[src/rtl/matvec_pkg.sv]
// Shared types and sizing helpers for the matrix-vector sequencer.
package matvec_pkg;

  typedef enum logic [2:0] {
    IDLE,
    RUN,
    WAIT,
    OUT,
    FIN
  } state_t;

  // Width of the signed accumulator.
  // A full-width product plus enough headroom to sum one row without overflow.
  function automatic int acc_width(input int data_w, input int cols);
    return 2 * data_w + $clog2(cols);
  endfunction

  // Index width for a range of n entries.
  // The result is never zero, so a single-entry range still gets a 1-bit index.
  function automatic int addr_w(input int n);
    return (n > 1) ? $clog2(n) : 1;
  endfunction

endpackage

[src/rtl/matvec_mac.sv]
// Registered signed multiply-accumulate.
// clear_first restarts the sum with the current product.
module matvec_mac
  import matvec_pkg::*;
#(
  parameter int DATA_W = 8,
  parameter int COLS   = 3
) (
  input  logic                                      clk,
  input  logic                                      rst,
  input  logic                                      en,
  input  logic                                      clear_first,
  input  logic signed [DATA_W-1:0]                  a,
  input  logic signed [DATA_W-1:0]                  b,
  output logic signed [acc_width(DATA_W, COLS)-1:0] acc
);

  localparam int ACC_W = acc_width(DATA_W, COLS);

  logic signed [2*DATA_W-1:0] prod_p1;

  // Sign-extend a full-width product into the accumulator domain.
  function automatic logic signed [ACC_W-1:0] sext(input logic signed [2*DATA_W-1:0] p);
    return ACC_W'(p);
  endfunction

  // ---- stage p1: data returned by the stores, multiply and accumulate ----
  assign prod_p1 = a * b;

  // Accumulate on every tagged return.
  // The first column of a row overwrites the previous row's sum.
  always_ff @(posedge clk) begin
    if (rst) begin
      acc <= '0;
    end else if (en) begin
      acc <= clear_first ? sext(prod_p1) : acc + sext(prod_p1);
    end
  end

endmodule

[src/rtl/matvec_sequencer.sv]
// Row-by-row matrix-vector sequencer.
// Walks W (row-major) and x, accumulates each row, and offers it on a valid/ready port.
module matvec_sequencer
  import matvec_pkg::*;
#(
  parameter int ROWS   = 3,
  parameter int COLS   = 3,
  parameter int DATA_W = 8
) (
  input  logic                                      clk,
  input  logic                                      rst,
  input  logic                                      start,
  output logic                                      busy,
  output logic                                      done,
  output logic                                      rd_en,
  output logic [addr_w(ROWS*COLS)-1:0]              w_addr,
  output logic [addr_w(COLS)-1:0]                   x_addr,
  input  logic signed [DATA_W-1:0]                  w_data,
  input  logic signed [DATA_W-1:0]                  x_data,
  output logic signed [acc_width(DATA_W, COLS)-1:0] y_data,
  output logic [addr_w(ROWS)-1:0]                   y_row,
  output logic                                      y_valid,
  input  logic                                      y_ready
);

  localparam int RW = addr_w(ROWS);
  localparam int CW = addr_w(COLS);

  state_t        state;
  logic [RW-1:0] r;
  logic [CW-1:0] c;
  logic          rd_en_p1;
  logic          first_p1;

  // Control FSM with registered outputs.
  // Addresses are loaded one edge ahead, so each rd_en cycle already carries r*COLS+c.
  always_ff @(posedge clk) begin
    if (rst) begin
      state   <= IDLE;
      busy    <= 1'b0;
      done    <= 1'b0;
      rd_en   <= 1'b0;
      w_addr  <= '0;
      x_addr  <= '0;
      y_row   <= '0;
      y_valid <= 1'b0;
      r       <= '0;
      c       <= '0;
    end else begin
      done <= 1'b0;
      case (state)
        IDLE: begin
          if (start) begin
            state  <= RUN;
            busy   <= 1'b1;
            r      <= '0;
            c      <= '0;
            rd_en  <= 1'b1;
            w_addr <= '0;
            x_addr <= '0;
          end
        end
        RUN: begin
          if (c == CW'(COLS - 1)) begin
            state <= WAIT;
            rd_en <= 1'b0;
          end else begin
            c      <= c + 1'b1;
            rd_en  <= 1'b1;
            w_addr <= w_addr + 1'b1;
            x_addr <= c + 1'b1;
          end
        end
        WAIT: begin
          state   <= OUT;
          y_valid <= 1'b1;
          y_row   <= r;
        end
        OUT: begin
          if (y_ready) begin
            y_valid <= 1'b0;
            if (r == RW'(ROWS - 1)) begin
              state <= FIN;
              done  <= 1'b1;
              busy  <= 1'b0;
            end else begin
              // W is contiguous, so the next row starts one past the last address
              state  <= RUN;
              r      <= r + 1'b1;
              c      <= '0;
              rd_en  <= 1'b1;
              w_addr <= w_addr + 1'b1;
              x_addr <= '0;
            end
          end
        end
        FIN: begin
          state <= IDLE;
        end
        default: begin
          state <= IDLE;
        end
      endcase
    end
  end

  // ---- stage p0 -> p1: tag travels with the one-cycle store latency ----
  // Delay the read strobe and the first-column flag to line up with returned data.
  always_ff @(posedge clk) begin
    if (rst) begin
      rd_en_p1 <= 1'b0;
      first_p1 <= 1'b0;
    end else begin
      rd_en_p1 <= rd_en;
      first_p1 <= rd_en && (x_addr == '0);
    end
  end

  matvec_mac #(
    .DATA_W (DATA_W),
    .COLS   (COLS)
  ) u_mac (
    .clk         (clk),
    .rst         (rst),
    .en          (rd_en_p1),
    .clear_first (first_p1),
    .a           (w_data),
    .b           (x_data),
    .acc         (y_data)
  );

endmodule

[config.mk]
export PLATFORM = ihp-sg13g2
export DESIGN_NAME = matvec_sequencer
export DESIGN_NICKNAME = d
export VERILOG_FILES = /design/src/rtl/matvec_pkg.sv /design/src/rtl/matvec_mac.sv /design/src/rtl/matvec_sequencer.sv
export SDC_FILE = /design/constraint.sdc
export NUM_CORES = 1
export LEC_CHECK = 0
export ABC_AREA = 1
export ABC_CLOCK_PERIOD_IN_PS = 3900
export BUFFER_PORTS_ARGS = -buffer_cell sg13g2_buf_2
export CAP_MARGIN = 20
export CORE_ASPECT_RATIO = 0.8
export CORE_MARGIN = 20
export CORE_UTILIZATION = 25
export DETAILED_ROUTE_END_ITERATION = 10
export HOLD_SLACK_MARGIN = 0.15
export PLACE_DENSITY_LB_ADDON = 0.3
export SLEW_MARGIN = 20
export SYNTH_ARGS = -nofsm -noshare
export SYNTH_HDL_FRONTEND = slang
export SYNTH_HIERARCHICAL = 1
export SYNTH_SLANG_ARGS = --single-unit
[constraint.sdc]
create_clock -name clk -period 3.9 [get_ports clk]
set_clock_uncertainty 0.2 [all_clocks]
set_input_delay 0.39 -clock clk [delete_from_list [all_inputs] [get_ports clk]]
set_output_delay 0.39 -clock clk [all_outputs]
set_load 0.005 [all_outputs]
# Yosys cells after proc, flatten, opt, wreduce, memory -nomap -nowiden
# Index checks and enable logic that the tools add are counted.
[op_classes]
addsub = 4
mul = 1
n_eq_ne = 11
n_mux = 30
bitwise_logic = 2
reduce_logical = 13
[op_table]
columns = ["operator", "n"]
rows = [
  ["$add A18 B16 Y18", 1],
  ["$mux W18", 1],
  ["$mul A8 B8 Y16", 1],
  ["$mux W4", 4],
  ["$mux W2", 6],
  ["$mux W3", 4],
  ["$ne A2 B2 Y1 const B", 6],
  ["$pmux W3 S4", 1],
  ["$pmux W4 S3", 1],
  ["$reduce_and A4 Y1", 3],
  ["$mux W1", 8],
  ["$eq A3 B2 Y1 const B", 2],
  ["$pmux W2 S3", 1],
  ["$reduce_and A5 Y1", 1],
  ["$add A2 B1 Y2 const B", 2],
  ["$add A4 B1 Y4 const B", 1],
  ["$eq A2 B2 Y1 const B", 2],
  ["$pmux W1 S2", 2],
  ["$pmux W2 S2", 1],
  ["$reduce_bool A2 Y1", 2],
  ["$eq A3 B1 Y1 const B", 1],
  ["$logic_not A3 Y1", 1],
  ["$pmux W1 S3", 1],
  ["$reduce_and A3 Y1", 1],
  ["other kinds (6)", 7],
]
[word_totals]
regBits = 37
out_inout_bits = 30
elab_cells = 73

# Logic depth before layout (Yosys ltp)
# Gate-level depths: netlist of run 1.
[logic_depth]
depth_word = 4
mapped_depth = 42
ltp_nobuf = 41

# Hierarchy
# Netlist of run 1, hierarchy kept.
[modules_own_cells]
columns = ["mod", "instances", "cells_each", "area_per_inst_um2", "seq_area_each_um2"]
rows = [
  ["matvec_mac", 1, 752, 7881.5, 881.8],
  ["matvec_sequencer", 1, 128, 1834.4, 930.8],
]

# Worst setup path after synthesis of run 1
# No wires, ideal clock.
[synth_path]
path_type = "input-to-reg"
from = "input w_data[0]"
to = "register u_mac.acc[17]"
setup_ns = 0.123
arrival_time_ns = 2.848
required_ns = 3.577
slack_ns = 0.728
stages = 30
n_path_buf = 1
path_cell_list = "buf_8 inv_1 nand2_2 xor2_1 a21oi_1 xnor2_1 xnor2_1 xnor2_1 nand2_2 and2_1 xnor2_1 xnor2_1 xnor2_1 inv_2 nand2_2 nand2_2 nand2_2 nand2_2 nand2_2 nand2_2 nand2_2 nand2_2 nand2_2 nand2_2 xnor2_1 nand4_1 nand3_1 nand2_2 o21ai_1 a21oi_2"
[synth_via]
elab_chain_len = 3
[synth_rtl]
columns = ["element", "line", "rtl"]
rows = [
  ["start: declaration", "matvec_sequencer.sv:18", "input logic signed [DATA_W-1:0] w_data,"],
  ["$mul A8 B8 Y16 *", "matvec_mac.sv:28", "assign prod_p1 = a * b;"],
  ["$add A18 B16 Y18", "matvec_mac.sv:36", "acc <= clear_first ? sext(prod_p1) : acc + sext(prod_p1);"],
  ["$mux W18 *", "matvec_mac.sv:36", ""],
  ["end signal: assignment", "matvec_mac.sv:36", ""],
  ["end: declaration", "matvec_mac.sv:15", "output logic signed [acc_width(DATA_W, COLS)-1:0] acc"],
]
# Mark *: on every way between the ends. The rest lies on a longest branch, timed or not.
# A chain may end at the register's enable or synchronous reset.

# Worst setup path after layout of run 1
[layout_path]
from = "input w_data[1]"
to = "register u_mac.acc[17]"
# The elaborated chain is that of the path after synthesis.

==> run_results.csv, run 1 <==
group,metric,value,unit
global_route,grt_pass1_wl,31290,um
power_and_ir_drop,internal-power,1.348,mW
global_route,grt_overflow,0,
clock_network,clk_pin_slew,30,ps
synth,synth.mux.area_fraction,0,%
synth,synthSimpleGateAreaFrac,38.58,%
floorplanning,initial_core_util,25.98,%
place,dpl.hpwl,15970,um
global_route,grt_max_degree,9,
routing,ant_nets,0,
synth,synth_seq_cells,37,
synth,synth.avg_cell_area,11.04,um2
routing,drt_iter0_drc,174,
routing,wire_per_inst,19.00,um
global_route,antenna_found_initial,0,
routing,vias,5217,
power_and_ir_drop,power_frac_clock,12.1,%
clock_network,ctsHtreeMaxLevel,3,
power_and_ir_drop,max-vdd-ir-drop,0.01069,V
cells_and_area,final_cell_mix,"nand2_1, inv_1, xnor2_1",
floorplanning,core_area,37390,um2
cells_and_area,instances_no_fill,984,
synth,synth_compound_area_share,13.11,%
power_and_ir_drop,power.share.switching,42.28,%
worst_hold_path,hold_path.class,"flop to flop",
cells_and_area,layout-drive-gt1-share,14.33,%
synth,synth_comb_area_leader,"simple AND/OR/NAND/NOR gates",
sta,rsz0062_at_grt,"false",
power_and_ir_drop,power.density,222.7,nW/um2
cells_and_area,finalNetCount,1003,
setup_path,path_common_cell,"xnor2_1",
sta,tightest_slew,345.1,ps
clock_network,cts-resized-gates,0,
place,port_buffers,49,
power_and_ir_drop,netSwitchingPower,0.9888,mW
clock_network,clock_latency,170,ps
sta,whs,144.2,ps
synth,synth.yosys.seq_area_share,18.66,%
setup_path,endpoint_kind,"flop",
floorplanning,die_w,260.4,um
routing,dr.pass1.iters,4,
synth,synth_flop_cell,"dfrbpq_1",
setup_path,cp.arrival,3330,ps
power_and_ir_drop,pwr-share-comb,62.1,%
place,gp_congestion,0.5066,
place,placedCellCount,960,
floorplanning,io_pins,50,
power_and_ir_drop,seq_power_share,25.8,%
synth,yosys_warnings,4,
sta,slew_headroom,86.24,%
global_route,grt_pass1_vias,5383,
floorplanning,taps,0,
sta,tns,0,ps
routing,vias_per_cell,5.302,
cells_and_area,antennaDiodeCount,0,
synth,synth_xor_area_share,16.88,%
cells_and_area,layout_commonest_cell,"nand2_1",
setup_path,critPathMaxFanout,7,
sta,fin_ws,422.8,ps
power_and_ir_drop,power_leakage,1712,nW
setup_path,required,3760,ps
routing,routed_wl,18700,um
sta,drv_slew,0,
routing,drc_errors,0,
clock_network,cts_tree,"built",
run,drv_cap,0,
setup_path,critical_path_class,"input port to flop",
sta,max_freq,287.6,MHz
synth,synth_cells,880,
status,status,"completed",
synth,yosysUniqueCellTypes,35,
floorplanning,rows,45,
setup_path,cpMaxStageDelayCell,"xnor2_1",
clock_network,clock_sinks,37,
synth,netlist_area,9716,um2
sta,finalHoldViolCount,0,
floorplanning,dieArea,56330,um2
floorplanning,fp.dieH,216.3,um
setup_path,cp-start-kind,"input port",
clock_network,root_buffer,"buf_8",
sta,drv_fanout,0,
place,dp_slack,196.1,ps
sta,finalSetupViolCount,0,
cells_and_area,final_util,28.08,%
clock_network,clockBufferDepth,2,
global_route,gr-usage-all-layers,4.534,%
sta,min_period,3477,ps
cells_and_area,area_delta_synth_final,8.085,%
clock_network,cts_buffers,9,
setup_path,cpPeakStageDelay,190,ps
sta,finalCritPeriodShare,89.16,%
==> worst max-delay path, delay by kind of cell <==
kind	cells	cell delay, ps
AND/OR/NAND/NOR	15	1060
XOR/XNOR	9	1300
AO/OA/AOI/OAI	2	190
buffers and inverters	4	390
==> what timing repair did <==
action                     CTS  global route
hold endpoints to repair     8             0
setup buffers                0             1
setup endpoints to repair    0             1
hold buffers                11             0
==> synth_stat cells, drive strengths merged, types with 6 or more instances <==
library cell / count / share of area (%)
nand2b: 20 / 2.0
a21o: 9 / 1.2
nand3b: 6 / 0.78
and2: 8 / 0.75
nor2b: 16 / 1.6
o21ai: 41 / 3.8
inv: 129 / 7.7
buf: 22 / 4.6
xnor2: 82 / 12
nor3: 9 / 0.92
a22oi: 8 / 0.89
nand2: 236 / 19
nand3: 70 / 6.5
nor2: 70 / 5.6
dfrbpq: 37 / 19
xor2: 31 / 4.6
a21oi: 69 / 6.6
==> area by class of cell <==
cell class,count,area (um2)
Clock buffer,9,212.3
Multi-Input combinational cell,688,6662
Clock inverter,3,16.33
Timing Repair Buffer,81,778.4
Sequential cell,37,1813
Inverter,129,751.2
Fill cell,2630,26890
Tie cell,37,268.5
==> final timing paths <==
path / from / end / slack, ps / cells after the start
setup reg to reg: u_mac/acc[1] / u_mac/acc[17] / 1030 / 34
setup / recovery: w_data[1] / u_mac/acc[17] / 420 / 30
hold reg to reg: w_addr[1] / w_addr[1] / 140 / 2
hold / removal: w_addr[1] / w_addr[1] / 140 / 2
==> logic make-up (layout without fill, tap and decap cells) <==
logic type             after synthesis  in the layout
AND/OR/NAND/NOR                    444            444
buffers and inverters              153            222
AO/OA/AOI/OAI                      131            131
XOR/XNOR                           113            113
flip-flops                          37             37
other                                2             37
==> state kept, by name (all words and copies together) (netlist names) <==
register / count
y_row: 2
state: 3
c: 2
y_valid: 1
first_p1: 1
rd_en_p1: 1
u_mac/acc: 18
done: 1
busy: 1
rd_en: 1
r: 2
w_addr: 4
==> metal layers <==
metal / routed length [um] / part of all wire (%) / global-route usage (%)
Metal2: 9268 / 50 / 9.985
Metal3: 9194 / 49 / 8.279
Metal4: 238 / 1.3 / 0
Metal5: 0 / 0 / 0
==> power by group through the flow <==
stage	clock (mW)	combinational, mW	sequential (mW)
2_1_floorplan	0	1.22	0.601
3_3_place_gp	0	1.41	0.612
3_5_place_dp	0	1.43	0.611
4_1_cts	0.290	1.45	0.606
5_1_grt	0.308	1.64	0.610
6_report	0.282	1.45	0.604
==> metrics by stage <==
stage / area [um2] / total power, mW
finish: 10500 / 2.339
global route: 10500 / 2.556
CTS: 10490 / 2.343
detailed placement: 10080 / 2.041
global placement: 10080 / 2.023
floorplan: 9970 / 1.821
Note: power is estimated with default switching activity, not from simulation.
==> run 2: changes to the inputs <==
- PLACE_DENSITY: unset -> 0.37
- PLACE_DENSITY_LB_ADDON: 0.3 -> unset
- SLEW_MARGIN: 20 -> unset
==> run 2 against run 1 <==
  * Sequential share of layout area decreased by 0.080 points
  * Non-clock buffer count increased by 6
  * Sequential power barely moved
  * Global-route usage is 0.24 points higher
  * Die area is the same
  * Critical endpoint unchanged
  * Largest power group unchanged
  * Highest routed layer unchanged
==> run_results.csv, run 2 (synthesis results as in run 1) <==
group,metric,value,unit
status,status,"completed",
power_and_ir_drop,power.density,221.3,nW/um2
global_route,grt_max_degree,9,
routing,drc_errors,0,
routing,vias_per_cell,5.282,
sta,finalSetupViolCount,0,
setup_path,r2r_end,"u_mac/acc[17]",
floorplanning,taps,0,
floorplanning,initial_core_util,25.98,%
setup_path,reg2reg_depth,34,
clock_network,clk_pin_slew,30,ps
worst_hold_path,min_to,"w_addr[1]",
global_route,antenna_found_initial,0,
routing,routed_wl,19780,um
sta,min_period,3520,ps
cells_and_area,top_register,"u_mac/acc",
routing,dr.pass1.iters,4,
run,drv_cap,0,
floorplanning,dieArea,56330,um2
place,port_buffers,49,
place,gp_congestion,0.4959,
cells_and_area,antennaDiodeCount,0,
global_route,grt_overflow,0,
sta,slew_headroom,84.42,%
cells_and_area,layout-drive-gt1-share,14.85,%
floorplanning,io_pins,50,
clock_network,clock_sinks,37,
clock_network,clock_latency,180,ps
cells_and_area,finalNetCount,1009,
floorplanning,rows,45,
worst_hold_path,hold_start,"w_addr[1]",
sta,finalHoldViolCount,0,
setup_path,required,3750,ps
setup_path,critPathMaxFanout,6,
worst_hold_path,hold_path.class,"flop to flop",
cells_and_area,final_cell_mix,"nand2_1, inv_1, xnor2_1",
routing,wire_per_inst,19.98,um
routing,ant_nets,0,
sta,drv_fanout,0,
cells_and_area,layout_commonest_cell,"nand2_1",
clock_network,root_buffer,"buf_8",
global_route,grt_pass1_vias,5510,
routing,vias,5229,
cells_and_area,nFillCells,2726,
worst_hold_path,min_path_cells,2,
global_route,grt_pass1_wl,32720,um
clock_network,ctsHtreeMaxLevel,3,
setup_path,critical_path_class,"input port to flop",
power_and_ir_drop,power_leakage,1691,nW
setup_path,cpPeakStageDelay,160,ps
setup_path,cp-start-kind,"input port",
setup_path,r2r_slack,960,ps
global_route,gr-usage-all-layers,4.775,%
sta,finalCritPeriodShare,90.26,%
cells_and_area,reg_top3,"u_mac/acc (18), w_addr (4), state (3)",
setup_path,worstReg2RegStart,"u_mac/acc[0]",
cells_and_area,area_delta_synth_final,8.590,%
clock_network,cts_buffers,9,
setup_path,path_common_cell,"nand2_1",
setup_path,endpoint_kind,"flop",
setup_path,cpMaxStageDelayCell,"buf_1",
setup_path,cp.arrival,3370,ps
clock_network,cts_tree,"built",
floorplanning,core_area,37390,um2
routing,drt_iter0_drc,136,
floorplanning,fp.dieH,216.3,um
place,dpl.hpwl,16740,um
cells_and_area,largest_register_ffs,18,
sta,tightest_slew,390.6,ps
floorplanning,die_w,260.4,um
sta,max_freq,284.1,MHz
sta,whs,141.0,ps
clock_network,clockBufferDepth,2,
sta,drv_slew,0,
power_and_ir_drop,max-vdd-ir-drop,0.004267,V
sta,tns,0,ps
## run 2: cell types whose count changed in the layout (fill, tap and decap cells not counted), sizes merged
| cell | previous run | this run |
|---|---|---|
| buf | 79 | 87 |
| dlygate4sd3 | 11 | 9 |
## run 2: per-stage QoR
step | setup slack, ps | power (mW) | cell area (um2) | instances | utilization, %
4_1_cts | 376.2 | 2.354 | 10460 | 981 | 27.98
2_1_floorplan | 728.3 | 1.821 | 9970 | 915 | -
3_3_place_gp | 202.9 | 2.055 | 10090 | 960 | 26.97
3_5_place_dp | 184.6 | 2.047 | 10090 | 960 | 26.97
5_1_grt | -2.768 | 2.583 | 10550 | 990 | 28.21
6_report | 379.7 | 2.335 | 10550 | 990 | 28.21
## run 2: where the power goes
part           internal, mW  switching (mW)
Sequential            0.574          0.0325
Clock                 0.172           0.114
Combinational         0.596           0.845
## run 2: final cells by class
cell class | instances | area [um2] | area share (%)
flip-flops and latches | 37 | 1813 | 17.18
clock buffers | 9 | 212.3 | 2.012
repair buffers | 87 | 807.4 | 7.653
inverters | 129 | 751.2 | 7.120
multi-input cells | 688 | 6682 | 63.34
clock inverters | 3 | 16.33 | 0.1548
tie cells | 37 | 268.5 | 2.545
## run 2: critical path: cells and delay by family
kind	cells	cell delay, ps
compound gates	3	240
xor+xnor	2	290
buf+inv	4	410
simple gates	26	2050
## run 2: worst max-delay path by stage
stage,start,end,slack (ps),cells after the start
2_1_floorplan,w_data[0],u_mac/acc[17],730,30
3_3_place_gp,w_data[2],u_mac/acc[17],200,36
3_5_place_dp,w_data[3],u_mac/acc[17],180,36
4_1_cts,w_data[3],u_mac/acc[17],380,36
5_1_grt,x_data[0],u_mac/acc[17],-3,35
6_report,x_data[0],u_mac/acc[17],380,35
## run 2: routing by layer
metal | wire length [um] | global-route usage [%]
Metal2 | 9785 | 10.30
Metal3 | 9866 | 8.890
Metal4 | 130 | 0
Metal5 | 0 | 0
## run 2: repair_timing
item	CTS	global route
gates resized for setup	0	5
hold buffers	9	0
hold endpoints to repair	7	0
setup endpoints to repair	0	2
setup buffers	0	9
==> run 3: changes to the inputs <==
--- a/config.mk
+++ b/config.mk
@@ -12,8 +12,8 @@
 export CORE_ASPECT_RATIO = 0.8
 export CORE_MARGIN = 20
-export CORE_UTILIZATION = 25
+export CORE_UTILIZATION = 45
 export DETAILED_ROUTE_END_ITERATION = 10
 export HOLD_SLACK_MARGIN = 0.15
-export PLACE_DENSITY = 0.37
+export PLACE_DENSITY = 0.6
 export SYNTH_ARGS = -nofsm -noshare
 export SYNTH_HDL_FRONTEND = slang
==> constraint.sdc (replaced) <==
create_clock -name clk -period 3.9 [get_ports clk]
set_clock_uncertainty 0.2 [all_clocks]
set_input_delay 0 -clock clk [delete_from_list [all_inputs] [get_ports clk]]
set_output_delay 0 -clock clk [all_outputs]
set_load 0.005 [all_outputs]
==> run 3 against run 2 <==
  * Sequential share of layout area down 0.28 points
  * Power up 0.37%
  * First-iteration DRC count down 28%
  * Fmax down 0.29%
  * Via count down 0.69%
  * Highest routed layer unchanged
  * Global-route usage up 2.0 points
  * Clock power down 2%
  * Register-to-register slack better by 80 ps
  * Count of clock-buffer cells in the layout unchanged
==> run_results.csv, run 3 (synthesis results as in run 1) <==
group,metric,value,unit
setup_path,crit_start,"x_data[1]",
floorplanning,die_w,204.3,um
routing,drt_iter0_drc,98,
setup_path,worstReg2RegStart,"u_mac/acc[1]",
cells_and_area,nFillCells,1351,
global_route,gr-usage-all-layers,6.778,%
sta,rsz0062_at_grt,"false",
sta,drv_fanout,0,
cells_and_area,final_cell_mix,"nand2_1, inv_1, xnor2_1",
global_route,grt_overflow,0,
setup_path,cp.depth,38,
clock_network,clock_sinks,37,
cells_and_area,top_register,"u_mac/acc",
cells_and_area,area_delta_synth_final,10.40,%
sta,tightest_slew,347.0,ps
sta,tns,0,ps
cells_and_area,largest_register_ffs,18,
clock_network,cts_buffers,9,
clock_network,cts_tree,"built",
routing,vias_per_cell,5.203,
clock_network,clockBufferDepth,2,
setup_path,endpoint_kind,"flop",
routing,vias,5193,
setup_path,required,3760,ps
cells_and_area,regArea,1813,um2
setup_path,critical_path_class,"input port to flop",
place,port_buffers,49,
power_and_ir_drop,seq_power_share,25.8,%
sta,fin_ws,369.3,ps
clock_network,clk_pin_slew,30,ps
worst_hold_path,hold_path.class,"flop to flop",
setup_path,r2r_slack,1040,ps
power_and_ir_drop,max-vdd-ir-drop,0.01084,V
setup_path,r2r_end,"u_mac/acc[17]",
setup_path,path_delay_family,"simple AND/OR/NAND/NOR gates",
cells_and_area,antennaDiodeCount,0,
global_route,grt_pass1_vias,5223,
routing,routed_wl,17040,um
status,status,"completed",
setup_path,reg2reg_depth,34,
cells_and_area,layout-drive-gt1-share,14.53,%
setup_path,cp-start-kind,"input port",
power_and_ir_drop,netSwitchingPower,0.9927,mW
global_route,grt_pass1_wl,28710,um
routing,drc_errors,0,
floorplanning,taps,0,
power_and_ir_drop,power.density,218.5,nW/um2
power_and_ir_drop,power_leakage,677.6,nW
floorplanning,core_area,21040,um2
clock_network,ctsHtreeMaxLevel,3,
run,drv_cap,0,
floorplanning,fp.dieH,171.4,um
routing,dr.pass1.iters,5,
floorplanning,dieArea,35020,um2
power_and_ir_drop,internal-power,1.350,mW
cells_and_area,layout_commonest_cell,"nand2_1",
cells_and_area,reg_top3,"u_mac/acc (18), w_addr (4), state (3)",
sta,finalSetupViolCount,0,
floorplanning,rows,34,
power_and_ir_drop,power.share.switching,42.36,%
setup_path,cpPeakStageDelay,370,ps
place,dp_slack,467.6,ps
routing,ant_nets,0,
setup_path,critPathMaxFanout,4,
clock_network,clock_latency,180,ps
power_and_ir_drop,pwr-share-comb,62.3,%
place,gp_congestion,0.4889,
setup_path,crit_path_end,"u_mac/acc[17]",
sta,slew_headroom,86.16,%
clock_network,root_buffer,"buf_8",
setup_path,cpMaxStageDelayCell,"dlygate4sd3_1",
global_route,grt_max_degree,9,
floorplanning,initial_core_util,46.19,%
cells_and_area,multi_input_area,6675,um2
setup_path,path_common_cell,"nand2_1",
place,dpl.hpwl,14330,um
sta,max_freq,283.2,MHz
sta,finalHoldViolCount,0,
setup_path,cp.arrival,3390,ps
global_route,antenna_found_initial,0,
sta,drv_slew,0,
cells_and_area,finalNetCount,1017,
sta,min_period,3531,ps
power_and_ir_drop,power_frac_clock,12.0,%
routing,wire_per_inst,17.08,um
sta,finalCritPeriodShare,90.53,%
setup_path,cp.buffers_inverters,5,
floorplanning,io_pins,50,
run 3: cell types whose count changed in the layout (fill, tap and decap cells not counted):
cell	before	now
a21oi_1	63	65
a21oi_2	6	4
buf_1	26	21
buf_2	52	51
dlygate4sd3_1	9	23
nor2_1	60	59
nor2_2	10	11
run 3: metal layers:
| layer | GRT usage [%] | up-vias | wire length [um] |
|---|---|---|---|
| Metal1 | - | 2993 | - |
| Metal2 | 15.65 | 2169 | 8949 |
| Metal5 | 0 | - | 0 |
| Metal4 | 0 | 0 | 115 |
| Metal3 | 11.90 | 31 | 7976 |
run 3: metrics by stage:
stage	total power [mW]	util, %	std cells	hold slack [ps]	area [um2]
after floorplan	1.821	-	915	-68.65	9970
after global placement	2.035	47.94	960	-47.47	10080
after detailed placement	2.042	47.94	960	-44.89	10080
after CTS	2.351	50.81	995	150.5	10690
after global routing	2.568	50.99	998	173.5	10730
final	2.344	50.99	998	149.4	10730
run 3: cell type report:
type	count	share of cell area, %
inverters	129	7.003
clock buffers	9	1.979
repair buffers	95	9.235
clock inverters	3	0.1522
tie cells	37	2.503
flip-flops and latches	37	16.90
multi-input cells	688	62.23
run 3: worst reg2reg max path: cells and delay by family, from the launching register on:
| kind | cells | stage delay (ps) |
|---|---|---|
| xor+xnor | 1 | 90 |
| buf+inv | 3 | 150 |
| compound gates | 5 | 380 |
| simple gates | 25 | 1680 |
| flops | 1 | 210 |
run 3: power groups by stage:
stage          registers [mW]  logic (mW)  clock network, mW
5_1_grt                 0.609        1.66              0.302
6_report                0.604        1.46              0.281
4_1_cts                 0.604        1.46              0.287
2_1_floorplan           0.601        1.22                  0
3_5_place_dp            0.610        1.43                  0
3_3_place_gp            0.610        1.42                  0
run 3: worst min path at each step:
stage	start	endpoint	slack [ps]	depth (start not counted)
2_1_floorplan	y_ready	done	-70	2
3_3_place_gp	rst	busy	-50	2
3_5_place_dp	rst	busy	-40	2
4_1_cts	c[0]	c[1]	150	2
5_1_grt	w_addr[2]	w_addr[2]	170	2
6_report	u_mac/acc[11]	u_mac/acc[11]	150	2
run 3: timing repair:
action | in CTS | in global routing
setup buffers | 0 | 3
resized for setup | 0 | 5
endpoints found under the setup margin | 0 | 2
endpoints found under the hold margin | 28 | 0
hold buffers | 23 | 0
